--- src/rtl/gpio_ctrl_pkg.sv ---
// Shared definitions for the GPIO pad configuration bank: per-channel field map and FSM encoding.
package gpio_ctrl_pkg;

  localparam int unsigned FLD_MGMT_EN   = 0;
  localparam int unsigned FLD_OE_OVR    = 1;
  localparam int unsigned FLD_IE        = 2;
  localparam int unsigned FLD_OE        = 3;
  localparam int unsigned FLD_SCHMITT   = 4;
  localparam int unsigned FLD_SLEW      = 5;
  localparam int unsigned FLD_PD        = 6;
  localparam int unsigned FLD_PU        = 7;
  localparam int unsigned FLD_DRIVE_LSB = 8;
  localparam int unsigned DRIVE_W       = 2;
  localparam int unsigned MIN_PCB       = 10;

  typedef enum logic [1:0] {
    ST_IDLE   = 2'd0,
    ST_SHIFT  = 2'd1,
    ST_COMMIT = 2'd2
  } bank_state_e;

  function automatic logic rise_edge(input logic cur, input logic dly);
    return cur & ~dly;
  endfunction

endpackage

--- src/rtl/gpio_ctrl_channel.sv ---
// One pad's configuration register (reset to its default, loaded on commit) and its
// management/user output mux.
module gpio_ctrl_channel
  import gpio_ctrl_pkg::*;
#(
  parameter int unsigned PCB = 10
) (
  input  logic               clk,
  input  logic               reset,
  input  logic               commit,
  input  logic [PCB-1:0]     cfg_load,
  input  logic [PCB-1:0]     cfg_default,
  input  logic               mgmt_out,
  input  logic               mgmt_oeb,
  input  logic               user_out,
  input  logic               user_oeb,
  output logic [PCB-1:0]     cfg,
  output logic               pad_inen,
  output logic               pad_outen,
  output logic               pad_out,
  output logic               pad_slew,
  output logic               pad_schmitt,
  output logic               pad_pullup,
  output logic               pad_pulldown,
  output logic [DRIVE_W-1:0] pad_drive
);

  logic [PCB-1:0] cfg_d;
  logic [PCB-1:0] cfg_q;

  always_comb begin
    cfg_d = cfg_q;
    if (commit) begin
      cfg_d = cfg_load;
    end else begin
      cfg_d = cfg_q;
    end
  end

  always_ff @(posedge clk) begin
    if (reset) begin
      cfg_q <= cfg_default;
    end else begin
      cfg_q <= cfg_d;
    end
  end

  // Output-enable override wins over the mgmt/user selection.
  always_comb begin
    pad_outen = 1'b0;
    pad_out   = 1'b0;
    if (cfg_q[FLD_OE_OVR]) begin
      pad_outen = cfg_q[FLD_OE];
    end else if (cfg_q[FLD_MGMT_EN]) begin
      pad_outen = ~mgmt_oeb;
    end else begin
      pad_outen = ~user_oeb;
    end
    if (cfg_q[FLD_MGMT_EN]) begin
      pad_out = mgmt_out;
    end else begin
      pad_out = user_out;
    end
  end

  assign cfg          = cfg_q;
  assign pad_inen     = cfg_q[FLD_IE];
  assign pad_slew     = cfg_q[FLD_SLEW];
  assign pad_schmitt  = cfg_q[FLD_SCHMITT];
  assign pad_pullup   = cfg_q[FLD_PU];
  assign pad_pulldown = cfg_q[FLD_PD];
  assign pad_drive    = cfg_q[FLD_DRIVE_LSB +: DRIVE_W];

endmodule

--- src/rtl/gpio_control_bank.sv ---
// Multi-channel GPIO pad configuration bank: serial chain, bit-count check, commit FSM.
// Optional config readback through the chain is enabled by defining GPIO_CTRL_READBACK_EN.
module gpio_control_bank
  import gpio_ctrl_pkg::*;
#(
  parameter int unsigned NUM_CHANNELS  = 8,
  parameter int unsigned PAD_CTRL_BITS = 10
) (
  input  logic                                  serial_clock,
  input  logic                                  reset,
  input  logic [NUM_CHANNELS*PAD_CTRL_BITS-1:0] gpio_defaults,
  input  logic                                  serial_data_in,
  input  logic                                  serial_shift,
  input  logic                                  serial_load,
  input  logic                                  serial_capture,
  output logic                                  serial_data_out,
  output logic                                  load_done,
  output logic                                  load_error,
  output logic [NUM_CHANNELS-1:0]               mgmt_gpio_in,
  input  logic [NUM_CHANNELS-1:0]               mgmt_gpio_out,
  input  logic [NUM_CHANNELS-1:0]               mgmt_gpio_oeb,
  output logic [NUM_CHANNELS-1:0]               user_gpio_in,
  input  logic [NUM_CHANNELS-1:0]               user_gpio_out,
  input  logic [NUM_CHANNELS-1:0]               user_gpio_oeb,
  input  logic [NUM_CHANNELS-1:0]               pad_gpio_in,
  output logic [NUM_CHANNELS-1:0]               pad_gpio_inen,
  output logic [NUM_CHANNELS-1:0]               pad_gpio_outen,
  output logic [NUM_CHANNELS-1:0]               pad_gpio_out,
  output logic [NUM_CHANNELS-1:0]               pad_gpio_slew_sel,
  output logic [NUM_CHANNELS-1:0]               pad_gpio_schmitt_sel,
  output logic [NUM_CHANNELS-1:0]               pad_gpio_pullup_sel,
  output logic [NUM_CHANNELS-1:0]               pad_gpio_pulldown_sel,
  output logic [2*NUM_CHANNELS-1:0]             pad_gpio_drive_sel
);

  localparam int unsigned TOTAL = NUM_CHANNELS * PAD_CTRL_BITS;
  localparam int unsigned CW    = $clog2(TOTAL + 2);
  localparam logic [CW-1:0] TOTAL_CNT = CW'(TOTAL);
  localparam logic [CW-1:0] CNT_MAX   = {CW{1'b1}};
  localparam logic [CW-1:0] CNT_ONE   = {{(CW-1){1'b0}}, 1'b1};

  bank_state_e state_q, state_d;
  logic [TOTAL-1:0] shift_reg_q, shift_reg_d;
  logic [CW-1:0]    count_q, count_d;
  logic             load_dly_q, load_dly_d;
  logic             sdo_q, sdo_d;
  logic             load_done_q, load_done_d;
  logic             load_error_q, load_error_d;
  logic [TOTAL-1:0] cfg_flat;
  logic             load_edge, capture_edge, count_ok;
  logic             do_shift, do_reject, do_commit, do_capture;

  assign load_edge = rise_edge(serial_load, load_dly_q);
  assign count_ok  = (count_q == TOTAL_CNT);
  assign load_dly_d = serial_load;

`ifdef GPIO_CTRL_READBACK_EN
  logic capture_dly_q, capture_dly_d;
  assign capture_dly_d = serial_capture;
  assign capture_edge  = rise_edge(serial_capture, capture_dly_q);

  always_ff @(posedge serial_clock) begin
    if (reset) begin
      capture_dly_q <= 1'b0;
    end else begin
      capture_dly_q <= capture_dly_d;
    end
  end
`else
  logic unused_readback;
  assign unused_readback = serial_capture ^ (^cfg_flat);
  assign capture_edge    = 1'b0;
`endif

  always_ff @(posedge serial_clock) begin
    if (reset) begin
      state_q <= ST_IDLE;
    end else begin
      state_q <= state_d;
    end
  end

  always_comb begin
    state_d = state_q;
    case (state_q)
      ST_IDLE, ST_SHIFT: begin
        if (load_edge) begin
          state_d = count_ok ? ST_COMMIT : ST_IDLE;
        end else if (do_shift) begin
          state_d = ST_SHIFT;
        end else begin
          state_d = state_q;
        end
      end
      ST_COMMIT: state_d = ST_IDLE;
      default:   state_d = ST_IDLE;
    endcase
  end

  // A load edge is judged on the pre-shift count; a shift in the same cycle is dropped.
  always_comb begin
    do_shift   = 1'b0;
    do_reject  = 1'b0;
    do_commit  = 1'b0;
    do_capture = 1'b0;
    case (state_q)
      ST_IDLE, ST_SHIFT: begin
        if (load_edge) begin
          do_reject = ~count_ok;
        end else if (capture_edge && (state_q == ST_IDLE)) begin
          do_capture = 1'b1;
        end else if (serial_shift) begin
          do_shift = 1'b1;
        end else begin
          do_shift = 1'b0;
        end
      end
      ST_COMMIT: do_commit = 1'b1;
      default:   do_commit = 1'b0;
    endcase
  end

  always_comb begin
    shift_reg_d  = shift_reg_q;
    count_d      = count_q;
    load_done_d  = 1'b0;
    load_error_d = load_error_q;
    if (do_commit) begin
      load_done_d  = 1'b1;
      load_error_d = 1'b0;
      count_d      = {CW{1'b0}};
    end else if (do_reject) begin
      load_error_d = 1'b1;
      count_d      = {CW{1'b0}};
    end else if (do_capture) begin
      shift_reg_d = cfg_flat;
      count_d     = {CW{1'b0}};
    end else if (do_shift) begin
      shift_reg_d = {shift_reg_q[TOTAL-2:0], serial_data_in};
      count_d     = (count_q == CNT_MAX) ? count_q : count_q + CNT_ONE;
    end else begin
      shift_reg_d = shift_reg_q;
    end
    sdo_d = shift_reg_d[TOTAL-1];
  end

  always_ff @(posedge serial_clock) begin
    if (reset) begin
      shift_reg_q  <= {TOTAL{1'b0}};
      count_q      <= {CW{1'b0}};
      load_dly_q   <= 1'b0;
      sdo_q        <= 1'b0;
      load_done_q  <= 1'b0;
      load_error_q <= 1'b0;
    end else begin
      shift_reg_q  <= shift_reg_d;
      count_q      <= count_d;
      load_dly_q   <= load_dly_d;
      sdo_q        <= sdo_d;
      load_done_q  <= load_done_d;
      load_error_q <= load_error_d;
    end
  end

  assign serial_data_out = sdo_q;
  assign load_done       = load_done_q;
  assign load_error      = load_error_q;
  assign mgmt_gpio_in    = pad_gpio_in;
  assign user_gpio_in    = pad_gpio_in;

  for (genvar c = 0; c < NUM_CHANNELS; c++) begin : g_ch
    gpio_ctrl_channel #(.PCB(PAD_CTRL_BITS)) u_ch (
      .clk          (serial_clock),
      .reset        (reset),
      .commit       (do_commit),
      .cfg_load     (shift_reg_q[c*PAD_CTRL_BITS +: PAD_CTRL_BITS]),
      .cfg_default  (gpio_defaults[c*PAD_CTRL_BITS +: PAD_CTRL_BITS]),
      .mgmt_out     (mgmt_gpio_out[c]),
      .mgmt_oeb     (mgmt_gpio_oeb[c]),
      .user_out     (user_gpio_out[c]),
      .user_oeb     (user_gpio_oeb[c]),
      .cfg          (cfg_flat[c*PAD_CTRL_BITS +: PAD_CTRL_BITS]),
      .pad_inen     (pad_gpio_inen[c]),
      .pad_outen    (pad_gpio_outen[c]),
      .pad_out      (pad_gpio_out[c]),
      .pad_slew     (pad_gpio_slew_sel[c]),
      .pad_schmitt  (pad_gpio_schmitt_sel[c]),
      .pad_pullup   (pad_gpio_pullup_sel[c]),
      .pad_pulldown (pad_gpio_pulldown_sel[c]),
      .pad_drive    (pad_gpio_drive_sel[2*c +: 2])
    );
  end

endmodule

--- config.mk ---
export PLATFORM = asap7
export DESIGN_NAME = gpio_control_bank
export DESIGN_NICKNAME = d
export VERILOG_FILES = /design/src/rtl/gpio_ctrl_pkg.sv /design/src/rtl/gpio_ctrl_channel.sv /design/src/rtl/gpio_control_bank.sv
export SDC_FILE = /design/constraint.sdc
export NUM_CORES = 1
export LEC_CHECK = 0
export CORE_MARGIN = 2
export CORE_UTILIZATION = 46
export CORNER = TC
export DETAILED_ROUTE_END_ITERATION = 6
export DONT_BUFFER_PORTS = 1
export SYNTH_ARGS = -nofsm -noshare
export SYNTH_HDL_FRONTEND = slang
export SYNTH_HIERARCHICAL = 1
export SYNTH_MINIMUM_KEEP_SIZE = 0
export SYNTH_SLANG_ARGS = --single-unit
--- constraint.sdc ---
# times in ps, capacitances in fF
create_clock -name serial_clock -period 360 [get_ports serial_clock]
set_input_delay 36 -clock serial_clock [delete_from_list [all_inputs] [get_ports serial_clock]]
set_output_delay 36 -clock serial_clock [all_outputs]
set_load 2 [all_outputs]
==> After elaboration in Yosys (flattened, before gate mapping) <==
Cells that the tools add are included.
{ "totals": {"ff_bits": 172, "input_bits": 126} }
{ "classes": {"addsub": 1, "n_eq_ne": 4, "mux": 53, "n_bitwise": 23, "reduce_logical": 10} }
{ "op_table": {"columns": ["cell", "n"], "rows": [
  ["80-bit 2-to-1 mux", 3],
  ["10-bit 2-to-1 mux", 16],
  ["1-bit 2-to-1 mux", 31],
  ["1-bit NOT", 22],
  ["7-bit == test (second input constant)", 2],
  ["7-bit by 1-bit adder with 7-bit output (second input constant)", 1],
  ["2-bit 2-to-1 mux", 3],
  ["2-bit OR reduction", 3],
  ["2-bit AND reduction", 2],
  ["2-bit nonzero test", 2],
  ["3-bit AND reduction", 1],
  ["3-bit OR reduction", 1],
  ["2-bit by 1-bit == test with 1-bit output (second input constant)", 1],
  ["2-bit == test (second input constant)", 1],
  ["2-bit zero test", 1],
  ["1-bit bitwise AND", 1]
]} }

==> Longest topological paths before layout <==
Gate-level depths: netlist (run 1).
{ "logic_depth": {"depth_word": 7, "ltp_mapped": 7} }

==> Hierarchy <==
Netlist (run 1), hierarchy kept.
{ "by_module_without_submodules": {"columns": ["mod", "n_inst", "cells_per_inst", "area_per_inst_um2", "seq_area_each_um2"], "rows": [
  ["gpio_ctrl_channel", 8, 77, 8.500, 2.916],
  ["gpio_control_bank", 1, 440, 55.666, 26.827]
]} }

==> Worst setup path after synthesis (run 1) <==
Ideal clock, no wire load.
{ "synth_timing": {"path_type": "reg-to-reg", "start": "register state_q[1]", "end": "register g_ch[0].u_ch.cfg_q[0]", "setup_ps": 19.3, "arrival_time_ps": 275.0, "required_ps": 340.7, "slack_ps": 65.6, "stages_incl_launch_ff": 8, "period_less_slack_ps": 294.4, "cell_sequence": "DFFHQNx1 > INVx1 > NAND2x1 > INVx1 > BUFx6f > AND2x2 > OR3x1 > OA21x2"} }
{ "synth_between": {"elab_chain_cells": 3} }
{ "synth_rtl": {"columns": ["item", "line_no", "rtl"], "rows": [
  ["start: declaration", "gpio_control_bank.sv:42", "bank_state_e state_q, state_d;"],
  ["start signal: assignment", "gpio_control_bank.sv:79", "state_q <= state_d;"],
  ["2-bit == test", "gpio_control_bank.sv:106", "case (state_q)"],
  ["1-bit 2-to-1 mux", "gpio_control_bank.sv:106", null],
  ["via do_commit", "gpio_control_bank.sv:51", "logic do_shift, do_reject, do_commit, do_capture;"],
  ["2-bit nonzero test (no line)", null, null],
  ["end signal: assignment", "gpio_ctrl_channel.sv:42", "cfg_q <= cfg_default;"],
  ["end signal: assignment", "gpio_ctrl_channel.sv:44", "cfg_q <= cfg_d;"],
  ["end: declaration", "gpio_ctrl_channel.sv:29", "logic [PCB-1:0] cfg_q;"]
]} }
The timed path passes the listed nets, and every way through them passes these cells.
A chain may end at the register's enable or synchronous reset.

==> Worst setup path in the final report (run 1) <==
{ "layout_timing": {"start": "register state_q[1]", "end": "register g_ch[3].u_ch.cfg_q[7]"} }
{ "layout_between": {"elab_chain_cells": 3} }
{ "layout_rtl": {"columns": ["item", "line_no"], "rows": [
  ["2-bit == test", "gpio_control_bank.sv:106"],
  ["1-bit 2-to-1 mux", "gpio_control_bank.sv:106"],
  ["via do_commit", "gpio_control_bank.sv:51"],
  ["2-bit nonzero test (no line)", null],
  ["end signal: assignment", "gpio_ctrl_channel.sv:42"],
  ["end signal: assignment", "gpio_ctrl_channel.sv:44"],
  ["end: declaration", "gpio_ctrl_channel.sv:29"]
]} }
The timed path passes the listed nets, and every way through them passes these cells.

==> summary.json, run 1 <==
{
  "status": {"value": "completed"},
  "gpl.final_weighted_congestion": {"value": 0.524},
  "timing_max_transition_violations_final": {"value": 0},
  "worst_min_delay_path_category": {"value": "in2reg"},
  "grt_setup_unrepaired": {"value": "false"},
  "powerDensity": {"value": 10000, "unit": "nW/um^2"},
  "core_area": {"value": 257, "unit": "um^2"},
  "postRouteAntennaNets": {"value": 0},
  "global_route.usage.total": {"value": 0.0736},
  "total_negative_slack": {"value": 0, "unit": "ps"},
  "cts_buffer_depth": {"value": 2},
  "rows": {"value": 59},
  "mostFrequentLayoutCell": {"value": "BUFx2_ASAP7_75t_R"},
  "synth_nets": {"value": 1142},
  "ys_warn_count": {"value": 40},
  "m4WireLength": {"value": 214, "unit": "um"},
  "fp.dieH": {"value": 20.2, "unit": "um"},
  "detailedRoute.firstIterationViolations": {"value": 246},
  "ff2ff_setup_slack": {"value": 39, "unit": "ps"},
  "dr.pass1.iters": {"value": 4},
  "finalCriticalPeriod": {"value": 321, "unit": "ps"},
  "setup_violations": {"value": 0},
  "die_area": {"value": 408, "unit": "um^2"},
  "detailroute.via_count": {"value": 8726},
  "postSynthAreaPerCell": {"value": 0.119, "unit": "um^2"},
  "place.detailed.instances": {"value": 1055},
  "route.m3.wl": {"value": 1160, "unit": "um"},
  "max_cap_viol_count": {"value": 0},
  "skew": {"value": 5.48, "unit": "ps"},
  "critPathMaxFanout": {"value": 32},
  "design.final.nets": {"value": 1337},
  "layout.cells.most_common_list": {"value": "BUFx2_ASAP7_75t_R (255), INVx1_ASAP7_75t_R (187), DFFHQNx1_ASAP7_75t_R (172)"},
  "tritoncts.num_buffers": {"value": 17},
  "period_share": {"value": 0.892},
  "end_kind": {"value": "register"},
  "clkSlewWorstSetupHoldPaths": {"value": 19, "unit": "ps"},
  "irDropWorstVdd": {"value": 3.74, "unit": "mV"},
  "cts_root_buf": {"value": "BUFx4_ASAP7_75t_R"},
  "routed_wl": {"value": 2550, "unit": "um"},
  "route.detailed.vias_per_inst": {"value": 6.50},
  "buffer_ports.inserted": {"value": 0},
  "setup.worst_path.start_class": {"value": "register"},
  "areaGrowthSynthToFinish": {"value": 18.2, "unit": "%"},
  "worst-slew-pin-transition": {"value": 147, "unit": "ps"},
  "grt_pass1_wl": {"value": 4040, "unit": "um"},
  "layoutNonFillerInstCount": {"value": 1342},
  "crit_arrival": {"value": 401, "unit": "ps"},
  "syn-cell-area": {"value": 121, "unit": "um^2"},
  "timing.setup.critical_path_class": {"value": "reg2reg"},
  "post_syn_instances": {"value": 1016},
  "worstPathRequired": {"value": 440, "unit": "ps"},
  "num_antenna_cells": {"value": 0},
  "slew_headroom": {"value": 0.539},
  "tritoncts": {"value": "done"},
  "grt_pass1_vias": {"value": 8139},
  "htreeDepth": {"value": 4},
  "io_pins": {"value": 217},
  "final-hold-violation-count": {"value": 0},
  "place.detailed.hpwl": {"value": 1590, "unit": "um"},
  "die-width": {"value": 20.2, "unit": "um"},
  "max_freq": {"value": 3110, "unit": "MHz"},
  "post-route-drc-count": {"value": 0},
  "drive_gt1_frac": {"value": 0.469},
  "largest_net_degree_at_the_start_of_global_routing": {"value": 81},
  "clock_latency": {"value": 85, "unit": "ps"},
  "post-layout-total-power": {"value": 1430, "unit": "uW"},
  "globalRouteOverflowTotal": {"value": 0},
  "floorplan.initialDensity": {"value": 0.469},
  "p_leak": {"value": 0.125, "unit": "uW"},
  "wire_per_inst": {"value": 1.90, "unit": "um"},
  "cts.sinks": {"value": 172},
  "wirelength_m2": {"value": 1040, "unit": "um"}
}
sequential cells by signal, summed over array words and instances, names as in the netlist:
signal and flops:
count_q 7, g_ch.u_ch/cfg 80, load_dly_q 1, load_done 1
load_error 1, shift_reg_q 80, state_q 2
path summary, 6_finish.rpt:
kind,start,endpoint,depth (start not counted)
worst max-delay path,state_q[1]$_SDFFE_PP0P_,g_ch[3].u_ch/cfg[7]$_DFFE_PP_,8
worst min-delay path,reset,g_ch[2].u_ch/cfg[0]$_DFFE_PP_,3
worst max register to register,state_q[1]$_SDFFE_PP0P_,g_ch[3].u_ch/cfg[7]$_DFFE_PP_,8
worst min register to register,state_q[0]$_SDFFE_PP0P_,load_done$_SDFF_PP0_,1
where the power goes:
part           leakage [uW]  internal [uW]  switching [uW]
Sequential           0.0389            614            25.9
Clock               0.00860            289             251
Combinational        0.0778            144             108
worst max-delay path: stages (launching register included):
cell	delay, ps
DFFHQNx1_ASAP7_75t_R	65
INVx1_ASAP7_75t_R	23
NAND2x1_ASAP7_75t_R	27
INVx4_ASAP7_75t_R	38
BUFx10_ASAP7_75t_R	47
AND2x2_ASAP7_75t_R	35
OR3x1_ASAP7_75t_R	29
OA21x2_ASAP7_75t_R	18
BUFx2_ASAP7_75t_R	18
area by class of cell:
| class | count | area (um^2) |
|---|---|---|
| repair buffers | 269 | 20.3 |
| flip-flops and latches | 172 | 50.2 |
| clock inverters | 11 | 2.32 |
| multi-input cells | 562 | 53.6 |
| well taps | 118 | 3.44 |
| clock buffers | 21 | 4.56 |
| inverters | 189 | 8.33 |
| fillers | 1327 | 114 |
per-stage QoR:
| stage | setup slack (ps) | instance area, um^2 | hold WS [ps] | utilization |
|---|---|---|---|---|
| 2_1_floorplan | 65.6 | 121 | 33.2 | - |
| 3_3_place_gp | 66.2 | 117 | 43.1 | 0.456 |
| 3_5_place_dp | 64.6 | 117 | 43.3 | 0.456 |
| 4_1_cts | 46.8 | 140 | -12.8 | 0.544 |
| 5_1_grt | 24.6 | 143 | -0.302 | 0.555 |
| 6_report | 38.8 | 143 | 2.83 | 0.555 |
repair_timing:
item,4_1_cts,5_1_grt
gates resized for setup,0,0
hold buffers,218,37
setup buffers,0,0
hold endpoints to repair,85,37
layer usage:
metal / GRT usage / up-vias / share of wire
M6: 0.000148 / 0 / 0
M7: 0 / - / 0
M3: 0.140 / 382 / 0.45
M4: 0.0323 / 133 / 0.084
M2: 0.163 / 4573 / 0.41
M5: 0.0247 / 3 / 0.054
M1: - / 3635 / -
Note: power is estimated with default switching activity, not from simulation.
==> run 2: changes to the inputs <==
==> constraint.sdc (replaced) <==
# times in ps, capacitances in fF
create_clock -name serial_clock -period 330 [get_ports serial_clock]
set_input_delay 33 -clock serial_clock [delete_from_list [all_inputs] [get_ports serial_clock]]
set_output_delay 33 -clock serial_clock [all_outputs]
set_load 2 [all_outputs]
==> run 2 against run 1 <==
Effect of this change:
- count of clock-buffer cells in the layout unchanged
- power grew 10%
- largest power group unchanged
- maximum frequency is 4.4% higher
- non-clock buffer count rose by 78
- sequential power is 9.1% higher
- critical endpoint is now g_ch[2].u_ch/cfg[2]$_DFFE_PP_
- via count rose by 5.2%
- critical path type unchanged
- register-to-register slack got worse by 16 ps
- combinational power is 16% higher
- cell area grew 3.8%
==> summary.json, run 2 (synthesis gave the netlist of run 1 again) <==
{
  "layout.cells.most_common_list": {"value": "BUFx2_ASAP7_75t_R (333), INVx1_ASAP7_75t_R (187), DFFHQNx1_ASAP7_75t_R (172)"},
  "worst_hold_path.endpoint": {"value": "g_ch[2].u_ch/cfg[0]$_DFFE_PP_"},
  "rows": {"value": 59},
  "fillers": {"value": 1281},
  "gpl.final_weighted_congestion": {"value": 0.527},
  "fp.dieH": {"value": 20.2, "unit": "um"},
  "post-route-drc-count": {"value": 0},
  "worst_hold_startpoint": {"value": "reset"},
  "worst_min_delay_path_category": {"value": "in2reg"},
  "powerDensity": {"value": 10700, "unit": "nW/um^2"},
  "die-width": {"value": 20.2, "unit": "um"},
  "crit_buf_inv": {"value": 5},
  "detailedRoute.firstIterationViolations": {"value": 204},
  "max_freq": {"value": 3250, "unit": "MHz"},
  "ff2ff_setup_slack": {"value": 22, "unit": "ps"},
  "crit_family": {"value": "buffers and inverters"},
  "grt_pass1_wl": {"value": 3980, "unit": "um"},
  "cts_root_buf": {"value": "BUFx4_ASAP7_75t_R"},
  "io_pins": {"value": 217},
  "cts.sinks": {"value": 172},
  "timing_max_transition_violations_final": {"value": 0},
  "worstPathRequired": {"value": 410, "unit": "ps"},
  "tritoncts": {"value": "done"},
  "end_kind": {"value": "register"},
  "global_route.usage.total": {"value": 0.0726},
  "worst_flop_to_flop_path_endpoint": {"value": "g_ch[2].u_ch/cfg[2]$_DFFE_PP_"},
  "max_cap_viol_count": {"value": 0},
  "die_area": {"value": 408, "unit": "um^2"},
  "reg2regPathDepth": {"value": 9},
  "postRouteAntennaNets": {"value": 0},
  "design.final.nets": {"value": 1415},
  "wire_per_inst": {"value": 1.87, "unit": "um"},
  "mostFrequentLayoutCell": {"value": "BUFx2_ASAP7_75t_R"},
  "irDropWorstVdd": {"value": 4.20, "unit": "mV"},
  "multi_input_area": {"value": 53.6, "unit": "um^2"},
  "m4WireLength": {"value": 249, "unit": "um"},
  "place.detailed.instances": {"value": 1055},
  "areaGrowthSynthToFinish": {"value": 22.7, "unit": "%"},
  "timing.critical_path.slowest_stage_cell": {"value": "DFFHQNx1_ASAP7_75t_R"},
  "dr.pass1.iters": {"value": 3},
  "rr_startpoint": {"value": "state_q[1]$_SDFFE_PP0P_"},
  "core_area": {"value": 257, "unit": "um^2"},
  "layoutNonFillerInstCount": {"value": 1420},
  "critPathMaxFanout": {"value": 28},
  "route.m3.wl": {"value": 1210, "unit": "um"},
  "final_critical_path_setup_slack": {"value": 22.3, "unit": "ps"},
  "slew_headroom": {"value": 0.411},
  "final-hold-violation-count": {"value": 0},
  "period_share": {"value": 0.932},
  "drive_gt1_frac": {"value": 0.501},
  "num_antenna_cells": {"value": 0},
  "setup.worst_path.start_class": {"value": "register"},
  "timing.setup.critical_path_class": {"value": "reg2reg"},
  "p_leak": {"value": 0.130, "unit": "uW"},
  "post_cts.repair.setup_buffers": {"value": 0},
  "htreeDepth": {"value": 4},
  "grt_pass1_vias": {"value": 8079},
  "seqCellArea": {"value": 50.2, "unit": "um^2"},
  "clock_latency": {"value": 87, "unit": "ps"},
  "wirelength_m2": {"value": 1050, "unit": "um"},
  "routed_wl": {"value": 2650, "unit": "um"},
  "worstHoldPathCells": {"value": 3},
  "grt_setup_unrepaired": {"value": "false"},
  "detailroute.via_count": {"value": 9179},
  "largest_net_degree_at_the_start_of_global_routing": {"value": 84},
  "globalRouteOverflowTotal": {"value": 0},
  "place.detailed.hpwl": {"value": 1560, "unit": "um"},
  "skew": {"value": 7.64, "unit": "ps"},
  "worst_setup_slack_before_clock_tree_synthesis": {"value": 60.3, "unit": "ps"},
  "crit_arrival": {"value": 387, "unit": "ps"},
  "slowest_delay": {"value": 65, "unit": "ps"},
  "status": {"value": "completed"},
  "finalCriticalPeriod": {"value": 308, "unit": "ps"},
  "tritoncts.num_buffers": {"value": 17},
  "path_cells": {"value": "INVx1 -> NAND2x1 -> INVx4 -> BUFx6f -> AND2x2 -> OR3x1 -> OA21x2 -> BUFx2 -> BUFx2"},
  "worst-slew-pin-transition": {"value": 189, "unit": "ps"},
  "clkSlewWorstSetupHoldPaths": {"value": 18, "unit": "ps"},
  "floorplan.initialDensity": {"value": 0.469},
  "cts_buffer_depth": {"value": 2},
  "total_negative_slack": {"value": 0, "unit": "ps"},
  "crit_top_cell": {"value": "BUFx2_ASAP7_75t_R"},
  "setup_violations": {"value": 0},
  "route.detailed.vias_per_inst": {"value": 6.46},
  "buffer_ports.inserted": {"value": 0}
}
run 2: per-stage QoR:
step	utilization	total power, uW	area, um^2	hold slack (ps)
6_report	0.576	1580	148	4.13
5_1_grt	0.576	1620	148	0.517
4_1_cts	0.544	1560	140	-16.2
3_5_place_dp	0.456	930	117	40.2
3_3_place_gp	0.456	929	117	40.0
2_1_floorplan	-	931	121	30.2
run 2: final cells by class:
class / instances / share of cell area
Clock buffer: 21 / 0.0308
Clock inverter: 11 / 0.0146
Inverter: 189 / 0.0562
Multi-Input combinational cell: 562 / 0.362
Sequential cell: 172 / 0.338
Tap cell: 118 / 0.0232
Timing Repair Buffer: 347 / 0.175
run 2: routing by layer:
layer | track usage | up-vias
M1 | - | 3792
M4 | 0.0324 | 145
M6 | 0.000148 | 0
M7 | 0 | -
M3 | 0.136 | 461
M5 | 0.0247 | 3
M2 | 0.164 | 4778
run 2: worst max path at each step:
stage | startpoint | cells after the start | endpoint | slack, ps
after floorplan | state_q[1]$_SDFFE_PP0P_ | 7 | g_ch[0].u_ch/cfg[0]$_DFFE_PP_ | 36
after global placement | state_q[1]$_SDFFE_PP0P_ | 5 | count_q[1]$_SDFFE_PP0P_ | 60
after detailed placement | state_q[1]$_SDFFE_PP0P_ | 7 | g_ch[7].u_ch/cfg[1]$_DFFE_PP_ | 60
after CTS | state_q[1]$_SDFFE_PP0P_ | 8 | g_ch[7].u_ch/cfg[7]$_DFFE_PP_ | 38
after global routing | state_q[1]$_SDFFE_PP0P_ | 9 | g_ch[2].u_ch/cfg[2]$_DFFE_PP_ | 12
final | state_q[1]$_SDFFE_PP0P_ | 9 | g_ch[2].u_ch/cfg[2]$_DFFE_PP_ | 22
run 2: worst register-to-register path: stages, from the launching register on:
cell and delay [ps]:
DFFHQNx1_ASAP7_75t_R 65, INVx1_ASAP7_75t_R 22, NAND2x1_ASAP7_75t_R 27, INVx4_ASAP7_75t_R 27
BUFx6f_ASAP7_75t_R 43, AND2x2_ASAP7_75t_R 35, OR3x1_ASAP7_75t_R 29, OA21x2_ASAP7_75t_R 18
BUFx2_ASAP7_75t_R 19, BUFx2_ASAP7_75t_R 18
run 2: timing repair:
item	4_1_cts	5_1_grt
hold buffers	218	115
endpoints found under the hold margin	85	65
resized for setup	0	0
run 2: power by group:
part	total [uW]	leakage, uW	internal [uW]	switching [uW]
Combinational	293	0.0829	169	124
Clock	587	0.00862	315	272
Sequential	698	0.0389	670	28.5
Total	1580	0.130	1150	425
==> run 3: changes to the inputs <==
--- a/config.mk
+++ b/config.mk
@@ -8,6 +8,7 @@
 export CORE_MARGIN = 2
 export CORE_UTILIZATION = 46
 export CORNER = TC
+export CTS_BUF_LIST = BUFx4_ASAP7_75t_R
 export DETAILED_ROUTE_END_ITERATION = 6
 export DONT_BUFFER_PORTS = 1
 export SYNTH_ARGS = -nofsm -noshare
==> run 3 against run 2 <==
Effect of this change:
- via count fell by 4.6%
- non-clock buffer count is 71 lower
- die area is the same
- setup slack improved by 16 ps
- final cell count is 5.0% lower
- first-iteration DRC count fell by 15%
- power down 14%
- wire length is 5.0% lower
- clock skew down 1.6 ps
- critical endpoint is now g_ch[7].u_ch/cfg[7]$_DFFE_PP_
- largest cell class unchanged
==> summary.json, run 3 (synthesis gave the netlist of run 1 again) <==
{
  "die-width": {"value": 20.2, "unit": "um"},
  "max_cap_viol_count": {"value": 0},
  "switching_share": {"value": 0.299},
  "tritoncts": {"value": "done"},
  "cts_buffer_depth": {"value": 2},
  "clockPowerShare": {"value": 0.282},
  "total_negative_slack": {"value": 0, "unit": "ps"},
  "cts.sinks": {"value": 172},
  "pwr-share-comb": {"value": 0.204},
  "cts_root_buf": {"value": "BUFx4_ASAP7_75t_R"},
  "global_route.usage.total": {"value": 0.0712},
  "detailroute.via_count": {"value": 8761},
  "grt_setup_unrepaired": {"value": "false"},
  "route.detailed.vias_per_inst": {"value": 6.49},
  "final-hold-violation-count": {"value": 0},
  "reg2regPathDepth": {"value": 8},
  "clock_latency": {"value": 78, "unit": "ps"},
  "drive_gt1_frac": {"value": 0.472},
  "m4WireLength": {"value": 211, "unit": "um"},
  "num_antenna_cells": {"value": 0},
  "cell_internal_pwr": {"value": 946, "unit": "uW"},
  "relative_contribution_of_sequential_cells_to_total_power": {"value": 0.514},
  "route.m3.wl": {"value": 1130, "unit": "um"},
  "skew": {"value": 6.07, "unit": "ps"},
  "slew_headroom": {"value": 0.406},
  "floorplan.initialDensity": {"value": 0.469},
  "mostFrequentLayoutCell": {"value": "BUFx2_ASAP7_75t_R"},
  "setup.worst_path.start_class": {"value": "register"},
  "period_share": {"value": 0.885},
  "worstPathRequired": {"value": 406, "unit": "ps"},
  "detailedRoute.firstIterationViolations": {"value": 173},
  "areaGrowthSynthToFinish": {"value": 16.3, "unit": "%"},
  "worst-slew-pin-transition": {"value": 190, "unit": "ps"},
  "largest_net_degree_at_the_start_of_global_routing": {"value": 84},
  "crit_arrival": {"value": 368, "unit": "ps"},
  "die_area": {"value": 408, "unit": "um^2"},
  "rows": {"value": 59},
  "finalCriticalPeriod": {"value": 292, "unit": "ps"},
  "core_area": {"value": 257, "unit": "um^2"},
  "status": {"value": "completed"},
  "gpl.final_weighted_congestion": {"value": 0.527},
  "design.final.nets": {"value": 1344},
  "place.detailed.hpwl": {"value": 1560, "unit": "um"},
  "p_leak": {"value": 0.121, "unit": "uW"},
  "end_kind": {"value": "register"},
  "grt_pass1_wl": {"value": 3930, "unit": "um"},
  "postRouteAntennaNets": {"value": 0},
  "worst_min_delay_path_category": {"value": "in2reg"},
  "tritoncts.num_buffers": {"value": 17},
  "powerDensity": {"value": 9610, "unit": "nW/um^2"},
  "wirelength_m2": {"value": 1050, "unit": "um"},
  "worstHoldPathCells": {"value": 3},
  "post_cts_resized": {"value": 0},
  "layout.cells.most_common_list": {"value": "BUFx2_ASAP7_75t_R (262), INVx1_ASAP7_75t_R (187), DFFHQNx1_ASAP7_75t_R (172)"},
  "max_freq": {"value": 3430, "unit": "MHz"},
  "post-route-drc-count": {"value": 0},
  "routed_wl": {"value": 2520, "unit": "um"},
  "setup_violations": {"value": 0},
  "irDropWorstVdd": {"value": 3.87, "unit": "mV"},
  "netSwitchingPower": {"value": 404, "unit": "uW"},
  "buffer_ports.inserted": {"value": 0},
  "dr.pass1.iters": {"value": 4},
  "htreeDepth": {"value": 4},
  "timing.setup.critical_path_class": {"value": "reg2reg"},
  "fillers": {"value": 1337},
  "post-layout-total-power": {"value": 1350, "unit": "uW"},
  "timing_max_transition_violations_final": {"value": 0},
  "globalRouteOverflowTotal": {"value": 0},
  "io_pins": {"value": 217},
  "grt_pass1_vias": {"value": 8017},
  "critPathMaxFanout": {"value": 21},
  "clkSlewWorstSetupHoldPaths": {"value": 30, "unit": "ps"},
  "fp.dieH": {"value": 20.2, "unit": "um"},
  "wire_per_inst": {"value": 1.87, "unit": "um"}
}
run 3: cell count changes in the layout (fill, tap and decap cells not counted):
| cell | delta |
|---|---|
| BUFx4f_ASAP7_75t_R | -1 |
| BUFx10_ASAP7_75t_R | -17 |
| BUFx24_ASAP7_75t_R | -2 |
| BUFx4_ASAP7_75t_R | +16 |
| INVx4_ASAP7_75t_R | +2 |
| BUFx2_ASAP7_75t_R | -71 |
| INVx2_ASAP7_75t_R | +2 |
run 3: power groups by stage:
stage	combinational, uW	clock, uW	sequential (uW)
2_1_floorplan	215	0	716
3_3_place_gp	210	0	719
3_5_place_dp	211	0	719
4_1_cts	268	386	694
5_1_grt	291	402	697
6_report	276	380	694
run 3: metal layers:
layer,global-route usage,part of all wire,vias up
M7,0,0,-
M6,0.000148,0,0
M5,0.0247,0.054,3
M4,0.0305,0.084,134
M3,0.131,0.45,384
M2,0.163,0.41,4590
M1,-,-,3650
run 3: metrics by stage:
step | hold slack [ps] | cell area (um^2) | worst slack, ps | utilization | std cells
final | 5.49 | 140 | 38.0 | 0.546 | 1349
after global routing | -0.311 | 140 | 25.9 | 0.546 | 1349
after CTS | -12.7 | 137 | 39.2 | 0.534 | 1305
after detailed placement | 40.2 | 117 | 60.3 | 0.456 | 1055
after global placement | 40.0 | 117 | 60.0 | 0.456 | 1055
after floorplan | 30.2 | 121 | 35.6 | - | 1016
run 3: final cells by class:
| class | count | area (um^2) | share of cell area |
|---|---|---|---|
| multi-input combinational | 562 | 53.6 | 0.381 |
| clock inverter | 15 | 2.45 | 0.0174 |
| inverter | 189 | 8.33 | 0.0593 |
| timing repair buffer | 276 | 20.8 | 0.148 |
| tap | 118 | 3.44 | 0.0245 |
| sequential | 172 | 50.2 | 0.357 |
| clock buffer | 17 | 1.74 | 0.0124 |
run 3: worst paths after layout:
check,startpoint,end,slack (ps)
max,state_q[1]$_SDFFE_PP0P_,g_ch[7].u_ch/cfg[7]$_DFFE_PP_,38
min,reset,g_ch[1].u_ch/cfg[7]$_DFFE_PP_,5
min reg2reg,state_q[0]$_SDFFE_PP0P_,load_done$_SDFF_PP0_,64
max reg2reg,state_q[1]$_SDFFE_PP0P_,g_ch[7].u_ch/cfg[7]$_DFFE_PP_,38
run 3: repair_timing:
item	CTS	global route
hold buffers	218	44
setup buffers	0	0
hold endpoints to repair	85	44
run 3: worst max-delay path, stage by stage (launching register included):
cell	delay [ps]
DFFHQNx1_ASAP7_75t_R	68
INVx1_ASAP7_75t_R	22
NAND2x1_ASAP7_75t_R	26
INVx4_ASAP7_75t_R	27
BUFx3_ASAP7_75t_R	44
AND2x2_ASAP7_75t_R	31
OR3x1_ASAP7_75t_R	28
OA21x2_ASAP7_75t_R	18
BUFx2_ASAP7_75t_R	19
